<file path="src/rtl/slice_component_scheduler.sv">
// Slice component scheduler: runs one slice through the shared component
// encoder in the order Y, Cb, Cr using a done handshake per component and
// a watchdog that bounds each component run.
`timescale 1ns/1ps
module slice_component_scheduler #(
  parameter logic [31:0] Y_OFFSET    = 32'd0,
  parameter logic [31:0] CB_OFFSET   = 32'd2048,
  parameter logic [31:0] CR_OFFSET   = 32'd3072,
  parameter logic [31:0] Y_BLOCK_NUM = 32'd32,
  parameter logic [31:0] C_BLOCK_NUM = 32'd16,
  parameter logic [31:0] TIMEOUT     = 32'd3000
) (
  input  logic        clock,
  input  logic        reset,
  input  logic        slice_start,
  input  logic        component_done,
  input  logic [31:0] set_bit_total_byte_size,
  output logic        component_reset_n,
  output logic [31:0] offset,
  output logic [31:0] block_num,
  output logic        is_y,
  output logic [31:0] y_size,
  output logic [31:0] cb_size,
  output logic [31:0] cr_size,
  output logic        slice_busy,
  output logic        slice_done,
  output logic        timeout_err
);

  typedef enum logic [2:0] {
    IDLE   = 3'd0,
    Y_RST  = 3'd1,
    Y_RUN  = 3'd2,
    CB_RST = 3'd3,
    CB_RUN = 3'd4,
    CR_RST = 3'd5,
    CR_RUN = 3'd6,
    DONE   = 3'd7
  } state_t;

  state_t      state_q, state_d;
  logic        comp_rst_n_q, comp_rst_n_d;
  logic [31:0] offset_q, offset_d;
  logic [31:0] block_num_q, block_num_d;
  logic        is_y_q, is_y_d;
  logic [31:0] y_size_q, y_size_d;
  logic [31:0] cb_size_q, cb_size_d;
  logic [31:0] cr_size_q, cr_size_d;
  logic        busy_q, busy_d;
  logic        done_q, done_d;
  logic        terr_q, terr_d;
  logic [31:0] timer_q, timer_d;

  logic        timer_expired_s;
  logic        run_exit_s;
  logic        run_timeout_s;

  // Watchdog decode: a run ends on done or on the last allowed cycle; done wins.
  always_comb begin
    timer_expired_s = (timer_q == (TIMEOUT - 32'd1));
    run_exit_s      = component_done | timer_expired_s;
    run_timeout_s   = (~component_done) & timer_expired_s;
  end

  // Next-state and registered-output computation for the slice sequencer.
  always_comb begin
    state_d      = state_q;
    comp_rst_n_d = comp_rst_n_q;
    offset_d     = offset_q;
    block_num_d  = block_num_q;
    is_y_d       = is_y_q;
    y_size_d     = y_size_q;
    cb_size_d    = cb_size_q;
    cr_size_d    = cr_size_q;
    busy_d       = busy_q;
    done_d       = 1'b0;
    terr_d       = terr_q;
    timer_d      = timer_q;
    case (state_q)
      IDLE: begin
        if (slice_start) begin
          state_d     = Y_RST;
          offset_d    = Y_OFFSET;
          block_num_d = Y_BLOCK_NUM;
          is_y_d      = 1'b1;
          y_size_d    = 32'd0;
          cb_size_d   = 32'd0;
          cr_size_d   = 32'd0;
          terr_d      = 1'b0;
          busy_d      = 1'b1;
        end else begin
          state_d = IDLE;
        end
      end
      Y_RST, CB_RST, CR_RST: begin
        // Encoder has been held in reset for one cycle; release it and arm the watchdog.
        state_d      = state_t'(state_q + 3'd1);
        comp_rst_n_d = 1'b1;
        timer_d      = 32'd0;
      end
      Y_RUN: begin
        if (run_exit_s) begin
          y_size_d     = set_bit_total_byte_size;
          terr_d       = terr_q | run_timeout_s;
          comp_rst_n_d = 1'b0;
          state_d      = CB_RST;
          offset_d     = CB_OFFSET;
          block_num_d  = C_BLOCK_NUM;
          is_y_d       = 1'b0;
        end else begin
          timer_d = timer_q + 32'd1;
        end
      end
      CB_RUN: begin
        if (run_exit_s) begin
          cb_size_d    = set_bit_total_byte_size;
          terr_d       = terr_q | run_timeout_s;
          comp_rst_n_d = 1'b0;
          state_d      = CR_RST;
          offset_d     = CR_OFFSET;
        end else begin
          timer_d = timer_q + 32'd1;
        end
      end
      CR_RUN: begin
        if (run_exit_s) begin
          cr_size_d    = set_bit_total_byte_size;
          terr_d       = terr_q | run_timeout_s;
          comp_rst_n_d = 1'b0;
          state_d      = DONE;
          done_d       = 1'b1;
        end else begin
          timer_d = timer_q + 32'd1;
        end
      end
      DONE: begin
        state_d = IDLE;
        busy_d  = 1'b0;
      end
      default: begin
        state_d      = IDLE;
        comp_rst_n_d = 1'b0;
        busy_d       = 1'b0;
      end
    endcase
  end

  // State and output registers with synchronous active-high reset.
  always_ff @(posedge clock) begin
    if (reset) begin
      state_q      <= IDLE;
      comp_rst_n_q <= 1'b0;
      offset_q     <= Y_OFFSET;
      block_num_q  <= Y_BLOCK_NUM;
      is_y_q       <= 1'b1;
      y_size_q     <= 32'd0;
      cb_size_q    <= 32'd0;
      cr_size_q    <= 32'd0;
      busy_q       <= 1'b0;
      done_q       <= 1'b0;
      terr_q       <= 1'b0;
      timer_q      <= 32'd0;
    end else begin
      state_q      <= state_d;
      comp_rst_n_q <= comp_rst_n_d;
      offset_q     <= offset_d;
      block_num_q  <= block_num_d;
      is_y_q       <= is_y_d;
      y_size_q     <= y_size_d;
      cb_size_q    <= cb_size_d;
      cr_size_q    <= cr_size_d;
      busy_q       <= busy_d;
      done_q       <= done_d;
      terr_q       <= terr_d;
      timer_q      <= timer_d;
    end
  end

  assign component_reset_n = comp_rst_n_q;
  assign offset            = offset_q;
  assign block_num         = block_num_q;
  assign is_y              = is_y_q;
  assign y_size            = y_size_q;
  assign cb_size           = cb_size_q;
  assign cr_size           = cr_size_q;
  assign slice_busy        = busy_q;
  assign slice_done        = done_q;
  assign timeout_err       = terr_q;

endmodule

</file>
<file path="config.mk">
export PLATFORM = asap7
export DESIGN_NAME = slice_component_scheduler
export DESIGN_NICKNAME = d
export VERILOG_FILES = /design/src/rtl/slice_component_scheduler.sv
export SDC_FILE = /design/constraint.sdc
export NUM_CORES = 1
export LEC_CHECK = 0
export BUFFER_PORTS_ARGS = -buffer_cell BUFx2_ASAP7_75t_R
export CAP_MARGIN = 20
export CORE_UTILIZATION = 57
export CORNER = TC
export CTS_BUF_LIST = BUFx16f_ASAP7_75t_R
export CTS_CLUSTER_SIZE = 14
export DETAILED_ROUTE_END_ITERATION = 6
export GPL_TIMING_DRIVEN = 0
export PLACE_DENSITY_LB_ADDON = 0.25
export RECOVER_POWER = 100
export SYNTH_ARGS = -nofsm -noshare
export SYNTH_HDL_FRONTEND = slang
export SYNTH_SLANG_ARGS = --single-unit
</file>
<file path="constraint.sdc">
# times in ps, capacitances in fF
create_clock -name clock -period 690 [get_ports clock]
set_input_delay 69 -clock clock [delete_from_list [all_inputs] [get_ports clock]]
set_output_delay 69 -clock clock [all_outputs]
set_load 0.5 [all_outputs]
</file>
After elaboration in Yosys (flattened, before gate mapping):

Index checks and enable logic that the tools add are counted.

* $add $sub $neg: 2
* equal/unequal tests: 14
* mux-type cells: 27
* bitwise gates (word level): 5
* reductions and logical operators: 20

Operator list (count)
* 32-bit one-hot mux with 2 select lines: 5
* 32-bit 2-to-1 mux: 7
* 32-bit one-hot mux with 3 select lines: 1
* 32-bit by 1-bit adder with 32-bit output (second input constant): 1
* 32-bit by 12-bit == test with 1-bit output (second input constant): 1
* 3-bit one-hot mux with 6 select lines: 1
* 3-bit AND reduction: 5
* 3-bit == test (second input constant): 4
* 2-bit nonzero test: 6
* 2-bit inequality test (second input constant): 5
* 3-bit 2-to-1 mux: 3
* 1-bit one-hot mux with 2 select lines: 4
* 3-bit by 2-bit == test with 1-bit output (second input constant): 2
* 1-bit 2-to-1 mux: 6
* 2-bit AND reduction: 3
* 3-bit OR reduction: 2
* 4-bit AND reduction: 1
* 3-bit by 1-bit adder with 3-bit output (second input constant): 1
* 3-bit by 1-bit == test with 1-bit output (second input constant): 1
* 3-bit logical NOT: 1
* 3-bit nonzero test: 1
* 2-bit by 1-bit inequality test with 1-bit output (second input constant): 1
* 1-bit NOT: 2
* 1-bit OR: 2
* other kinds (2): 2

* register bits: 200
* bits of input ports: 36
* output and inout bits: 165
* logic and storage cells: 80

Longest topological paths before layout:

Gate-level depths: netlist (run 1).

* depth in word-level cells: 5
* gate-level depth with buffers: 9
* depth with buffers taken out: 6

Worst setup path before layout (run 1):

No wires, ideal clock.

* kind: register -> register
* start: register timer_q[1]
* end: register timer_q[27]
* library setup time: 21.5 ps
* arrival time: 364.3 ps
* required time: 668.5 ps
* setup slack: 304.2 ps
* cell stages (with the launch flop): 9
* buffers on the path: 2
* period minus slack after synthesis: 385.8 ps
* cells stage by stage: DFFHQNx1 -> OR5x1 -> BUFx6f -> OR5x1 -> BUFx6f -> OR3x1 -> OR5x1 -> OR4x1 -> AOI211x1

* word-level cells in the longest chain between the ends: 4
* elaborated cells between the ends (all ways): 7
* those cells by class: add/sub (1); eq/ne (2); mux (2); bitwise (1); reduce/logical (1)

Ends and longest elaborated chain
* start: declaration: RTL line 52 `logic [31:0] timer_q, timer_d;`
* start signal: assignment: RTL line 175 `timer_q <= timer_d;`
* parallel branches: the longest is 4 deep, another holds 32-bit by 1-bit adder with 32-bit output

Several ways; the timed one is not identified. The select of a mux whose other input is x is not followed.
A chain may end at the register's enable or synchronous reset.

Final worst setup path (run 1):

Ends and elaborated chain as after synthesis.

==> flow_summary.json, run 1 <==
{
  "cpMostUsedCell": "OR5x1",
  "final_nets": 946,
  "fmax_mhz": 2379,
  "synthTopCellsByArea": "DFFHQNx1 46%, BUFx2 8.6%, INVx1 6.1%",
  "cts_tree": "built",
  "n_antenna_cell": 0,
  "setup_violations": 0,
  "ys_types": 28,
  "p_int_mw": 0.4468,
  "final.period_utilization_pct": 60.93,
  "overflow": 0,
  "power.switching_mw": 0.1365,
  "wl_per_cell_um": 1.943,
  "tightest_slew_ps": 67.14,
  "netlist_instances": 693,
  "status": "completed",
  "nFillCells": 765,
  "powerDensity_mw_per_mm2": 5342,
  "clock_sinks": 139,
  "vias_per_cell": 6.731,
  "critPathCaptureType": "flop",
  "clk_pin_slew_ps": 12,
  "rsz0062_at_grt": "false",
  "regArea_um2": 40.53,
  "hold_ws_ps": 28.01,
  "core-area_um2": 150.2,
  "cts_root_buf": "BUFx16f",
  "place.gp.congestion": 0.5889,
  "path_max_fanout": 9,
  "grt_usage_pct": 11.47,
  "cts_setup_buffers": 0,
  "cap_violations": 0,
  "vdd_drop_max_uv": 2367,
  "combPwrFrac_pct": 10.4,
  "worstPathRequired_ps": 739,
  "synthArstFlopShare_pct": 0,
  "drive_gt1_share_pct": 34.06,
  "path_buf_inv": 2,
  "grt_pass1_wl_um": 3078,
  "finClkSkew_ps": 16.83,
  "ys_seq_area_share_pct": 46.06,
  "clk_latency_ps": 67,
  "synth.avg_cell_area_um2": 0.1270,
  "num_vias": 6792,
  "period_minus_slack_ps": 420.4,
  "cp_cell_sequence": "OR5x1, BUFx2, OR5x1, BUFx2, OR3x1, OR5x1, OR4x1, AOI211x1",
  "swShare_pct": 23.40,
  "drtPass1Iterations": 4,
  "die_w_um": 14.43,
  "drc": 0,
  "dieArea_um2": 208.1,
  "initial_utilization_pct": 58.57,
  "ys_seq_elements": 139,
  "synth_common_cells": "139 x DFFHQNx1, 123 x INVx1, 104 x BUFx2",
  "io_buffer_count": 139,
  "hold_path_class": "input port to flop",
  "rows": 45,
  "synth.most_common_cell": "DFFHQNx1",
  "cts.repair.resized": 0,
  "hold_viol": 0,
  "first_iter_violations": 146,
  "place_hpwl_um": 1533,
  "ctsHoldBuffers": 0,
  "seq_power_share_pct": 43.3,
  "fin_tns_setup_ps": 0,
  "cts_buffers": 17,
  "syn_to_final_growth_pct": 24.11,
  "io_pins": 201,
  "cp-start-kind": "flop",
  "postRouteAntennaNets": 0,
  "slew_viol_final": 0,
  "synth_top_area_share_pct": 46.06,
  "clock_power_share_pct": 46.2,
  "yosysWarningCount": 1,
  "clockBufferDepth": 2,
  "slew_headroom_pct": 79.02,
  "leakagePower_nw": 106.9,
  "syn_area_um2": 88.01,
  "cp_top_family": "simple AND/OR/NAND/NOR gates",
  "multi_input_area_um2": 34.18,
  "grt_pass1_vias": 6394,
  "grt_max_degree": 17,
  "cp_data_arrival_time_ps": 469,
  "fin_ws_ps": 269.6,
  "crit_type": "flop to flop",
  "dieHeight_um": 14.43,
  "wl_um": 1960,
  "synth_top_area_cell": "DFFHQNx1",
  "cts_max_level": 4,
  "synthFlopType": "DFFHQNx1",
  "max_stage_delay_ps": 68,
  "dp_slack_ps": 287.6,
  "cpMaxStageDelayCell": "DFFHQNx1"
}
worst paths after layout:
kind | startpoint | endpoint | slack (ps) | cells past startpoint
worst max-delay path | timer_q[1]$_SDFFE_PP0P_ | timer_q[27]$_SDFFE_PP0P_ | 270 | 8
worst min-delay path | set_bit_total_byte_size[1] | cb_size[1]$_SDFFE_PP0P_ | 28 | 2
worst min register to register | timer_q[4]$_SDFFE_PP0P_ | timer_q[4]$_SDFFE_PP0P_ | 56 | 1
worst max register to register | timer_q[1]$_SDFFE_PP0P_ | timer_q[27]$_SDFFE_PP0P_ | 270 | 8
registers in the layout (all words and copies together) (netlist names):
register and flops:
block_num 2, cb_size 32, component_reset_n 1, cr_size 32
offset 2, slice_busy 1, slice_done 1, state_q 3
timeout_err 1, timer_q 32, y_size 32
power groups by stage:
stage / Clock [mW] / Sequential [mW] / Combinational [mW]
after floorplan: 0 / 0.258 / 0.0430
after global placement: 0 / 0.258 / 0.0592
after detailed placement: 0 / 0.259 / 0.0599
after CTS: 0.271 / 0.253 / 0.0602
after global routing: 0.279 / 0.253 / 0.0641
final: 0.270 / 0.253 / 0.0609
cell usage in the layout, fill, tap and decap left out, drive strengths merged:
| cell type | n |
|---|---|
| TIELO | 60 |
| INV | 134 |
| AO21 | 4 |
| OA21 | 7 |
| BUF | 262 |
| AOI21 | 38 |
| DFFHQN | 139 |
| XNOR2 | 1 |
| AO32 | 37 |
| OR5 | 9 |
| AO22 | 32 |
| AND4 | 8 |
| AOI211 | 1 |
| NOR2 | 12 |
| OR4 | 14 |
| XOR2 | 6 |
| NAND2 | 39 |
| OR3 | 48 |
| OA211 | 8 |
| AND2 | 12 |
| AND3 | 16 |
| OR2 | 9 |
| OAI21 | 18 |
| AO221 | 1 |
| AND5 | 4 |
through the flow:
stage / total power [mW] / utilization, % / instance area [um2] / cells
floorplan: 0.3013 / - / 90.59 / 752
global placement: 0.3177 / 68.78 / 103.3 / 981
detailed placement: 0.3185 / 68.78 / 103.3 / 981
CTS: 0.5842 / 72.79 / 109.4 / 1009
global route: 0.5956 / 72.69 / 109.2 / 1009
finish: 0.5834 / 72.69 / 109.2 / 1009
per-layer routing:
| metal | wire length, um | global-route usage [%] | vias up |
|---|---|---|---|
| M1 | - | - | 2640 |
| M2 | 658 | 23.39 | 3478 |
| M3 | 982 | 24.10 | 530 |
| M4 | 212 | 3.716 | 144 |
| M5 | 107 | 4.656 | 0 |
| M6 | 0 | 0 | 0 |
| M7 | 0 | 0 | - |
logic make-up (layout without fill, tap and decap cells):
family	after synthesis	count (layout)	synth area share (%)
buffers and inverters	229	396	15.06
and+or+nand+nor	171	171	17.83
AOI/OAI and AO/OA	146	146	19.73
DFF	139	139	46.06
xor gates and xnor gates	7	7	1.276
other	1	60	0.04970
layout make-up:
class | count | share of cell area (%)
multi-input combinational | 324 | 31.29
timing repair buffer | 139 | 9.278
sequential | 139 | 37.11
tap | 90 | 2.403
tie | 60 | 2.403
clock buffer | 17 | 4.993
buffer | 106 | 7.075
inverter | 123 | 4.926
clock inverter | 11 | 0.5206
Note: power is estimated with default switching activity, not from simulation.
==> run 2, diff against run 1 <==
- CORE_UTILIZATION: 57 -> 53
- clock period: 690 -> 390 ps (I/O delays scaled with it)
==> flow_summary.json, run 2 (synthesis gave the netlist of run 1 again) <==
{
  "clockBufferDepth": 2,
  "rows": 47,
  "grt_max_degree": 17,
  "path_buf_inv": 2,
  "grt_pass1_wl_um": 3096,
  "worstPathRequired_ps": 429,
  "cts_max_level": 4,
  "max_stage_delay_ps": 68,
  "slew_viol_final": 0,
  "place.gp.congestion": 0.5794,
  "hold_viol": 0,
  "dieArea_um2": 221.6,
  "cp-start-kind": "flop",
  "critPathLaunch": "timer_q[24]$_SDFFE_PP0P_",
  "wl_per_cell_um": 1.942,
  "regArea_um2": 40.53,
  "dieHeight_um": 14.89,
  "seq_power_share_pct": 42.1,
  "dp_cells": 985,
  "hold_ws_ps": 3.312,
  "path_max_fanout": 10,
  "nFillCells": 901,
  "grt_usage_pct": 10.85,
  "io_pins": 201,
  "reg2regPathDepth": 8,
  "crit_type": "flop to flop",
  "wl_um": 1992,
  "cts_tree": "built",
  "io_buffer_count": 139,
  "place_hpwl_um": 1504,
  "cp_cell_sequence": "AND4x1, AND5x1, AND5x1, OA211x2, BUFx2, BUFx2, NAND2x1, AOI21x1",
  "tightest_slew_ps": 67.20,
  "postRouteAntennaNets": 0,
  "syn_to_final_growth_pct": 25.93,
  "drtPass1Iterations": 4,
  "setup_violations": 0,
  "cts_buffers": 17,
  "critPathCaptureType": "flop",
  "clk_latency_ps": 61,
  "r2r_end": "cr_size[1]$_SDFFE_PP0P_",
  "r2r_slack_ps": 10,
  "n_antenna_cell": 0,
  "multi_input_area_um2": 34.18,
  "stdcell_count": 1026,
  "period_minus_slack_ps": 380.4,
  "overflow": 0,
  "vias_per_cell": 6.626,
  "design_area_um2": 110.8,
  "vdd_drop_max_uv": 3913,
  "die_w_um": 14.89,
  "initial_utilization_pct": 53.96,
  "core-area_um2": 163.1,
  "clock_power_share_pct": 47.6,
  "leakagePower_nw": 110.1,
  "p_int_mw": 0.8103,
  "hold_end": "cb_size[23]$_SDFFE_PP0P_",
  "clock_sinks": 139,
  "fin_tns_setup_ps": 0,
  "hold_depth": 2,
  "mostFrequentLayoutCells": "244 x BUFx2, 139 x DFFHQNx1, 126 x INVx1, 60 x TIELOx1, 48 x OR3x1",
  "final.period_utilization_pct": 97.55,
  "cap_violations": 0,
  "slew_headroom_pct": 79.00,
  "clk_pin_slew_ps": 11,
  "cp_top_family": "simple AND/OR/NAND/NOR gates",
  "cp_data_arrival_time_ps": 419,
  "status": "completed",
  "grt_pass1_vias": 6091,
  "finClkSkew_ps": 8.839,
  "num_vias": 6798,
  "drive_gt1_share_pct": 35.19,
  "ctsHoldBuffers": 0,
  "final_nets": 956,
  "power.switching_mw": 0.2499,
  "cts_root_buf": "BUFx16f",
  "final_common_cell": "BUFx2",
  "drc": 0,
  "cpMaxStageDelayCell": "DFFHQNx1",
  "combPwrFrac_pct": 10.3,
  "fmax_mhz": 2629,
  "hold_path_class": "input port to flop",
  "power_mw": 1.060,
  "placed_area_um2": 103.5,
  "first_iter_violations": 144,
  "reg2reg_from": "timer_q[24]$_SDFFE_PP0P_",
  "hold_start": "set_bit_total_byte_size[23]",
  "powerDensity_mw_per_mm2": 9568,
  "swShare_pct": 23.57
}
## run 2: final cells by class
class                   instances  area share (%)
clock buffers                  18           5.210
repair buffers                149           9.907
well taps                      94           2.473
inverters                     123           4.855
multi-input cells             324           30.84
tie cells                      60           2.368
flip-flops and latches        139           36.57
clock inverters                13          0.6578
plain buffers                 106           7.117
## run 2: per-stage QoR
stage	setup WS [ps]	util (%)
floorplan	4.182	-
global placement	-11.89	63.44
detailed placement	-11.59	63.44
CTS	-1.551	67.70
global route	-0.1359	67.95
finish	9.567	67.95
## run 2: power by group through the flow
stage          clock (mW)  combinational (mW)  sequential (mW)
2_1_floorplan           0              0.0761            0.457
3_3_place_gp            0               0.106            0.457
3_5_place_dp            0               0.107            0.457
4_1_cts             0.507               0.108            0.447
5_1_grt             0.523               0.115            0.447
6_report            0.504               0.109            0.447
## run 2: repair_timing
action	in CTS	in global routing
resized for setup	1	0
setup buffers	5	5
pin swaps	1	1
setup endpoints to repair	12	26
## run 2: how the worst max path moves through the flow
stage	to	slack (ps)	cells past startpoint
6_report	cr_size[1]$_SDFFE_PP0P_	10	8
5_1_grt	timer_q[27]$_SDFFE_PP0P_	-0.1	8
4_1_cts	timer_q[27]$_SDFFE_PP0P_	-2	8
3_5_place_dp	timer_q[27]$_SDFFE_PP0P_	-12	8
3_3_place_gp	timer_q[27]$_SDFFE_PP0P_	-12	8
2_1_floorplan	timer_q[27]$_SDFFE_PP0P_	4	8
## run 2: layer usage
| layer | wire length [um] | global-route usage [%] | vias up | part of all wire (%) |
|---|---|---|---|---|
| M7 | 0 | 0 | - | 0 |
| M3 | 939 | 21.03 | 518 | 47 |
| M1 | - | - | 2663 | - |
| M2 | 742 | 24.95 | 3484 | 37 |
| M5 | 91 | 4.054 | 0 | 4.6 |
| M4 | 219 | 3.050 | 133 | 11 |
| M6 | 0 | 0 | 0 | 0 |
==> run 3, diff against run 2 <==
- clock period: 390 -> 350 ps (I/O delays scaled with it)
==> flow_summary.json, run 3 (synthesis gave the netlist of run 1 again) <==
{
  "status": "finished, violations left",
  "failed_checks": "setup timing",
  "hold_start": "set_bit_total_byte_size[20]",
  "hold_viol": 0,
  "die_w_um": 14.89,
  "leakagePower_nw": 114.9,
  "cp-start-kind": "flop",
  "path_max_fanout": 5,
  "cts_root_buf": "BUFx16f",
  "overflow": 0,
  "vias_per_cell": 6.610,
  "cts_buffers": 17,
  "cts_max_level": 4,
  "cts_tree": "built",
  "crit_type": "flop to flop",
  "clock_power_share_pct": 48.4,
  "final.period_utilization_pct": 100.4,
  "seq_power_share_pct": 41.2,
  "slew_viol_final": 0,
  "worstPathRequired_ps": 393,
  "drt-m2-wl_um": 760,
  "wl_per_cell_um": 1.943,
  "grt_pass1_vias": 6243,
  "place_hpwl_um": 1508,
  "io_buffer_count": 139,
  "tightest_slew_ps": 67.39,
  "finClkSkew_ps": 7.960,
  "drtPass1Iterations": 4,
  "period_minus_slack_ps": 351.3,
  "vdd_drop_max_uv": 4633,
  "combPwrFrac_pct": 10.4,
  "hold_path_class": "input port to flop",
  "rows": 47,
  "num_vias": 6947,
  "drc": 0,
  "fmax_mhz": 2847,
  "p_int_mw": 0.9252,
  "dieArea_um2": 221.6,
  "setup_violations": 2,
  "place.gp.congestion": 0.5690,
  "clock_sinks": 139,
  "core-area_um2": 163.1,
  "critPathLaunch": "timer_q[2]$_SDFFE_PP0P_",
  "swShare_pct": 23.41,
  "io_pins": 201,
  "hold_ws_ps": 1.546,
  "postRouteAntennaNets": 0,
  "wl_um": 2042,
  "powerDensity_mw_per_mm2": 10630,
  "n_antenna_cell": 0,
  "reg2reg_from": "timer_q[2]$_SDFFE_PP0P_",
  "final_nets": 980,
  "grt_usage_pct": 11.06,
  "final_common_cell": "BUFx2",
  "power.switching_mw": 0.2827,
  "wl_m4_um": 201,
  "initial_utilization_pct": 53.96,
  "dieHeight_um": 14.89,
  "cp_data_arrival_time_ps": 395,
  "syn_to_final_growth_pct": 29.16,
  "fin_ws_ps": -1.266,
  "grt_max_degree": 17,
  "drive_gt1_share_pct": 37.10,
  "clk_latency_ps": 61,
  "wl_m3_um": 979,
  "rsz0062_at_grt": "true",
  "utilization_pct": 69.69,
  "routed.top_layer": "M5",
  "slew_headroom_pct": 78.94,
  "critPathCaptureType": "flop",
  "clk_pin_slew_ps": 11,
  "first_iter_violations": 124,
  "mostFrequentLayoutCells": "249 x BUFx2, 138 x DFFHQNx1, 128 x INVx1, 60 x TIELOx1, 48 x OR3x1",
  "grt_pass1_wl_um": 3143,
  "clockBufferDepth": 2,
  "power_mw": 1.208,
  "cap_violations": 0
}
[run 3: metrics by stage]
stage / area, um2 / worst slack (ps) / setup TNS, ps / cells
after floorplan: 90.59 / -27.98 / -60.85 / 752
after CTS: 112.8 / -7.748 / -14.50 / 1039
after global routing: 113.7 / -9.890 / -226.2 / 1051
after detailed placement: 103.5 / -43.33 / -2355 / 985
after global placement: 103.5 / -43.68 / -2552 / 985
final: 113.7 / -1.266 / -2.134 / 1051
[run 3: layout make-up]
| type | count | area (um2) |
|---|---|---|
| multi-input cells | 324 | 34.47 |
| well taps | 94 | 2.741 |
| fillers | 851 | 49.43 |
| flip-flops and latches | 139 | 40.55 |
| clock inverters | 13 | 0.7144 |
| inverters | 123 | 5.380 |
| repair buffers | 175 | 13.08 |
| clock buffers | 19 | 6.094 |
| tie cells | 60 | 2.624 |
| plain buffers | 104 | 8.019 |
[run 3: worst paths after layout]
check / depth (start not counted) / slack, ps / end
worst max-delay path: 7 / -1 / timer_q[23]$_SDFFE_PP0P_
worst max register to register: 7 / -1 / timer_q[23]$_SDFFE_PP0P_
worst min-delay path: 2 / 2 / y_size[20]$_SDFFE_PP0P_
worst min register to register: 1 / 58 / timer_q[14]$_SDFFE_PP0P_
[run 3: routing by layer]
layer	up-vias	GRT usage, %
M3	520	21.68
M1	2712	-
M7	-	0
M4	136	3.208
M2	3579	24.79
M5	0	4.403
M6	0	0
[run 3: power groups by stage]
stage	clock, mW	sequential (mW)	combinational [mW]
final	0.584	0.498	0.126
after global routing	0.602	0.498	0.132
after CTS	0.587	0.498	0.122
after detailed placement	0	0.510	0.119
after global placement	0	0.509	0.118
after floorplan	0	0.509	0.0848
[run 3: what timing repair did]
| item | 4_1_cts | 5_1_grt |
|---|---|---|
| hold buffers | 5 | 12 |
| pin swaps | 5 | 7 |
| setup buffers | 17 | 2 |
| hold endpoints to repair | 7 | 16 |
| gates resized for setup | 18 | 9 |
| setup endpoints to repair | 113 | 105 |
[run 3: critical path, cell delays in order, from the launching register on]
cell      delay (ps)
DFFHQNx1          62
OR5x1             59
OR5x1             63
OR3x1             40
OR5x1             46
BUFx3             25
NAND2x1           11
AND3x1            25
